--- src/rtl/proc_pkg.sv ---
// proc_pkg: shared opcodes, FSM state encoding and control-bundle layout
package proc_pkg;
  localparam logic [3:0] OP_ADD  = 4'd0;
  localparam logic [3:0] OP_SUB  = 4'd1;
  localparam logic [3:0] OP_AND  = 4'd2;
  localparam logic [3:0] OP_OR   = 4'd3;
  localparam logic [3:0] OP_SHL  = 4'd4;
  localparam logic [3:0] OP_SHR  = 4'd5;
  localparam logic [3:0] OP_LI   = 4'd6;
  localparam logic [3:0] OP_LW   = 4'd7;
  localparam logic [3:0] OP_SW   = 4'd8;
  localparam logic [3:0] OP_ADDI = 4'd9;
  localparam logic [3:0] OP_BEQZ = 4'd10;
  localparam logic [3:0] OP_BEQ  = 4'd11;
  localparam logic [3:0] OP_J    = 4'd12;
  localparam logic [3:0] OP_NOP0 = 4'd13;
  localparam logic [3:0] OP_NOP1 = 4'd14;
  localparam logic [3:0] OP_HALT = 4'd15;

  typedef enum logic [2:0] {S_IDLE, S_FETCH, S_DECODE, S_EXEC, S_MEM, S_HALT} state_t;

  typedef struct packed {
    logic regdest;
    logic alusrc;
    logic memtoreg;
    logic regwrite;
    logic memread;
    logic memwrite;
    logic branch;
    logic jump;
  } strb_t;

  typedef struct packed {
    strb_t s;
    logic  is_halt;
    logic  is_mem;
  } ctrl_t;

  // lw keeps only the memory-read path alive through MEM
  localparam strb_t MEM_HOLD = '{memtoreg: 1'b1, memread: 1'b1, default: 1'b0};
endpackage

--- src/rtl/proc_decode.sv ---
// proc_decode: combinational opcode -> control bundle
// Ports: op (instruction opcode) in, ctrl (strobes + is_halt/is_mem) out
module proc_decode
  import proc_pkg::*;
(
  input  logic [3:0] op,
  output ctrl_t      ctrl
);
  always_comb begin
    ctrl            = '0;
    ctrl.s.regdest  = op <= OP_SHR;
    ctrl.s.regwrite = op <= OP_SHR || op == OP_LI || op == OP_ADDI;
    ctrl.s.alusrc   = op inside {OP_LI, OP_LW, OP_SW, OP_ADDI};
    ctrl.s.memtoreg = op == OP_LW;
    ctrl.s.memread  = op == OP_LW;
    ctrl.s.memwrite = op == OP_SW;
    ctrl.s.branch   = op == OP_BEQZ || op == OP_BEQ;
    ctrl.s.jump     = op == OP_J;
    ctrl.is_halt    = op == OP_HALT;
    ctrl.is_mem     = op == OP_LW;
  end
endmodule

--- src/rtl/proc_control_sequencer.sv ---
// proc_control_sequencer: multi-cycle fetch/decode/execute controller for the 16-bit datapath
// Ports: clk/reset; start; imem_rd/imem_addr/imem_rdata/imem_valid fetch handshake;
//   PC, instruct_reg; registered datapath strobes; dp_jump_signal/dp_out branch feedback;
//   busy, halted, retired (saturating instruction count)
module proc_control_sequencer
  import proc_pkg::*;
#(
  parameter int PC_W = 8,
  parameter int INSTR_W = 16,
  parameter logic [PC_W-1:0] RESET_PC = '0,
  parameter int CNT_W = 16
) (
  input  logic               clk,
  input  logic               reset,
  input  logic               start,
  output logic               imem_rd,
  output logic [PC_W-1:0]    imem_addr,
  input  logic [INSTR_W-1:0] imem_rdata,
  input  logic               imem_valid,
  output logic [PC_W-1:0]    PC,
  output logic [INSTR_W-1:0] instruct_reg,
  output logic               regdest,
  output logic               alusrc,
  output logic               memtoreg,
  output logic               regwrite,
  output logic               memread,
  output logic               memwrite,
  output logic               branch,
  output logic               jump,
  input  logic               dp_jump_signal,
  input  logic [15:0]        dp_out,
  output logic               busy,
  output logic               halted,
  output logic [CNT_W-1:0]   retired
);
  state_t state, state_d;
  strb_t  strb, strb_d;
  ctrl_t  dec;
  logic   go, last, halt_now, take;
  logic   dp_out_unused;

  proc_decode u_decode (.op(instruct_reg[3:0]), .ctrl(dec));

  always_ff @(posedge clk or posedge reset) begin
    if (reset) begin
      state <= S_IDLE;
      strb  <= '0;
    end else begin
      state <= state_d;
      strb  <= strb_d;
    end
  end

  always_comb begin
    state_d = state;
    case (state)
      S_IDLE:   state_d = start ? S_FETCH : S_IDLE;
      S_FETCH:  state_d = imem_valid ? S_DECODE : S_FETCH;
      S_DECODE: state_d = dec.is_halt ? S_HALT : S_EXEC;
      S_EXEC:   state_d = dec.is_mem ? S_MEM : S_FETCH;
      S_MEM:    state_d = S_FETCH;
      S_HALT:   state_d = start ? S_FETCH : S_HALT;
      default:  state_d = S_IDLE;
    endcase
  end

  // strobes are loaded one edge ahead so they come straight from flops
  always_comb begin
    strb_d    = state == S_DECODE ? dec.s : (state == S_EXEC && dec.is_mem) ? MEM_HOLD : '0;
    imem_rd   = state == S_FETCH;
    imem_addr = PC;
    busy      = state != S_IDLE && state != S_HALT;
    halted    = state == S_HALT;
  end

  assign {regdest, alusrc, memtoreg, regwrite, memread, memwrite, branch, jump} = strb;

  assign go            = start && (state == S_IDLE || state == S_HALT);
  assign last          = (state == S_EXEC && !dec.is_mem) || state == S_MEM;
  assign halt_now      = state == S_DECODE && dec.is_halt;
  assign take          = strb.jump || (strb.branch && dp_jump_signal);
  assign dp_out_unused = ^dp_out[15:PC_W];

  always_ff @(posedge clk or posedge reset) begin
    if (reset) begin
      PC           <= RESET_PC;
      instruct_reg <= '0;
      retired      <= '0;
    end else begin
      if (state == S_FETCH && imem_valid) instruct_reg <= imem_rdata;
      if (go) PC <= RESET_PC;
      else if (last) PC <= take ? dp_out[PC_W-1:0] : PC + PC_W'(1);
      if (go) retired <= '0;
      else if (last || halt_now) retired <= retired + CNT_W'(~&retired);
    end
  end
endmodule
--- config.mk ---
export PLATFORM = ihp-sg13g2
export DESIGN_NAME = proc_control_sequencer
export DESIGN_NICKNAME = d
export VERILOG_FILES = /design/src/rtl/proc_pkg.sv /design/src/rtl/proc_decode.sv /design/src/rtl/proc_control_sequencer.sv
export SDC_FILE = /design/constraint.sdc
export NUM_CORES = 1
export LEC_CHECK = 0
export ABC_AREA = 1
export BUFFER_PORTS_ARGS = -buffer_cell sg13g2_buf_2
export CAP_MARGIN = 40
export CORE_MARGIN = 18
export CORE_UTILIZATION = 45
export DETAILED_ROUTE_END_ITERATION = 7
export GPL_TIMING_DRIVEN = 1
export PLACE_DENSITY = 0.73
export SETUP_SLACK_MARGIN = 0.5
export SYNTH_ARGS = -nofsm -noshare
export SYNTH_HDL_FRONTEND = slang
export SYNTH_HIERARCHICAL = 1
export SYNTH_SLANG_ARGS = --single-unit
--- constraint.sdc ---
create_clock -name clk -period 2.4 [get_ports clk]
set_clock_uncertainty 0.1 [all_clocks]
set_input_delay 0.48 -clock clk [delete_from_list [all_inputs] [get_ports clk]]
set_output_delay 0.48 -clock clk [all_outputs]
set_load 0.01 [all_outputs]
==> out/qor.csv <==
metric,value,unit
non-filler instance count after layout,403,
Max Clock Freq,0.586,GHz
Vias,2176,
H-Tree Depth,3,
GPL Wtd Cong,0.558,
cell taking the most area after synthesis,dfrbpq_1,
Tcrit/Tclk final,71.1,%
GR Layer Usage Metal4,0,%
"Top FF cell, synth",dfrbpq_1,
Worst Path Buf+Inv,3,
status,"complete, no violations",
Reg power frac,58.3,%
min Tclk post-route,1.71,ns
Worst-path clk slew,0.05,ns
WL final,8850,um
RSZ-0062 raised after global routing,false,
Worst-Skew Late Latency,0.23,ns
antenna violations before repair,0,
Critical Path Stages,12,
Crit Path Max Fanout,8,
diode count,0,
#FFs+latches synth,51,
Root Driver,buf_4,
Synth Net Count,335,
GRT Metal2 Usage,16.0,%
worst reg-to-reg setup slack,0.69,ns
post-synth cell types,25,
# hold bufs at CTS,0,
worst-path cell chain,"nand3_1, nor2_2, inv_1, nand4_1, nand2_2, inv_1, nand2_2, nor2b_2, nor2_2, buf_1, a22oi_1, a21oi_1",
final core occ,56.5,%
reg2reg start,instruct_reg[1],
final net count,437,
grt Metal3 use,10.5,%
NetSw,0.742,mW
total track usage,6.44,%
most frequent cell after synthesis,dfrbpq_1,
Crit path largest cell delay,0.26,ns
Critical Path Sink Type,flip-flop,
syn_area_per_cell,15.8,sq um
total grt overflow,0,
largest net degree at the start of global routing,9,
Worst setup SP type,flip-flop,
Initial Utilization,47.1,%
Layout area overhead,20.2,%
"delay-heaviest family, CP",simple AND/OR/NAND/NOR gates,
CP required,2.41,ns
post-route ant nets,0,
# port buffers,87,
leakage power,301,nW
cell area after synthesis,4710,sq um
Gate power share,30.0,%
drt first pass iters,4,
kind of critical path,flip-flop to flip-flop,
reg-to-reg endpoint,retired[1],
Max VDD drop,0.00592,V
synth cell count leaders,"dfrbpq_1, nand2_1, inv_1, o21ai_1, nand3_1",
switch share,27.0,%
worst path arrival time,1.72,ns
Min-Delay Endpoint,retired[15],
Core Area,10000,sq um
post-synthesis sequential area ratio,53.1,%
num ports,96,
Synth area leaders,"dfrbpq_1, nand2_1, mux2_1",
die height,138,um
DRC viols,0,
Max clock buf depth,2,
final hold vios,0,
Crit-path slowest cell,dfrbpq_1,
area share of the largest cell type after synthesis,53.1,%
first-pass GRT wire length,14100,um
Inserted Clock Buffers,9,
clock sink count,51,
DRT iter0 DRCs,98,
Max Slew Vio Count,0,
worst reg2reg path depth,12,
Most Crowded Layer GR,Metal2,
synth warn,4,
HP Start,retired[15],
Routed WL per cell,22.0,um
vias in the first global route,2236,
Slew @ Worst Pin,0.251,ns
Via density,5.40,
worst hold stages,2,
Die X,138,um
die area,19100,sq um
post-DP HPWL,7170,um
share of cells above drive strength 1,28.3,%
Core Rows,26,
max_cap viols,0,
CTS tree,built,
max-fanout violation count,0,
Cell Pwr Density,486,nW/um^2
internal power,2.01,mW
Sum Neg Setup Slack,0,ns
synthesized instance count,298,
Hold WC Path Type,flip-flop to flip-flop,
clock share of power,11.7,%
n_taps,0,
worst rel slew slack,90.0,%
DP Cell Count,387,
setup violators final,0,
-- final cells by class --
class                      count  area, sq um
fill                         557         4350
sequential                    51         2500
multi-input combinational    188         1810
timing repair buffer         105          922
inverter                      45          270
clock buffer                   9          131
clock inverter                 5         27.2
-- cell usage in the layout, fill, tap and decap left out --
| cell | instances |
|---|---|
| a21oi_1 | 10 |
| a221oi_1 | 2 |
| a22oi_1 | 2 |
| buf_1 | 17 |
| buf_2 | 88 |
| buf_4 | 9 |
| dfrbpq_1 | 51 |
| inv_1 | 46 |
| inv_2 | 1 |
| inv_4 | 2 |
| inv_8 | 1 |
| mux2_1 | 16 |
| nand2_1 | 46 |
| nand2_2 | 4 |
| nand2b_1 | 8 |
| nand3_1 | 23 |
| nand3b_1 | 2 |
| nand4_1 | 4 |
| nor2_1 | 17 |
| nor2_2 | 6 |
| nor2b_1 | 10 |
| nor2b_2 | 1 |
| nor3_1 | 8 |
| nor3_2 | 2 |
| o21ai_1 | 26 |
| xor2_1 | 1 |
-- power groups by stage --
stage               combinational (mW)  sequential (mW)  clock (mW)
global placement                 0.807             1.61           0
detailed placement               0.826             1.62           0
CTS                              0.826             1.60       0.337
floorplan                        0.509             1.63           0
finish                           0.824             1.60       0.321
global route                     0.914             1.63       0.373
-- routing by layer --
layer / wire [um] / vias to the layer above
Metal5: 0 / -
Metal1: - / 1207
Metal4: 90 / 0
Metal2: 4630 / 946
Metal3: 4130 / 23
-- per-stage QoR --
stage	setup slack (ns)	hold slack [ns]	power, mW	cell area, sq um
global route	0.508	0.225	2.92	5660
floorplan	0.720	0.197	2.14	4710
global placement	0.594	0.196	2.41	5480
detailed placement	0.556	0.194	2.44	5480
finish	0.694	0.201	2.75	5660
CTS	0.517	0.209	2.77	5640
-- repair_timing --
| action | in CTS | in global routing |
|---|---|---|
| resized for setup | 0 | 2 |
| setup endpoints to repair | 0 | 13 |
| setup buffers | 0 | 2 |
-- logic make-up after synthesis --
logic type      share of synthesized area [%]
simple gates                             23.8
xor+xnor                                0.308
buf+inv                                  8.60
flops                                    53.1
mux                                      6.17
compound gates                           8.02
-- how the worst max path moves through the flow --
stage	startpoint	end	slack, ns
2_1_floorplan	reset	PC[0]	0.72
3_3_place_gp	instruct_reg[1]	retired[9]	0.59
3_5_place_dp	instruct_reg[1]	retired[1]	0.56
4_1_cts	instruct_reg[1]	retired[9]	0.52
5_1_grt	instruct_reg[1]	retired[1]	0.51
6_report	instruct_reg[1]	retired[1]	0.69
-- worst reg2reg max path, stage delays in order, from the launching register on --
cell and delay, ns:
dfrbpq_1 0.26, nand3_1 0.18, nor2_2 0.12, inv_1 0.05, nand4_1 0.05, nand2_2 0.05
inv_1 0.07, nand2_2 0.15, nor2b_2 0.13, nor2_2 0.10, buf_1 0.17, a22oi_1 0.10
a21oi_1 0.06
Note: power is estimated with default switching activity, not from simulation.
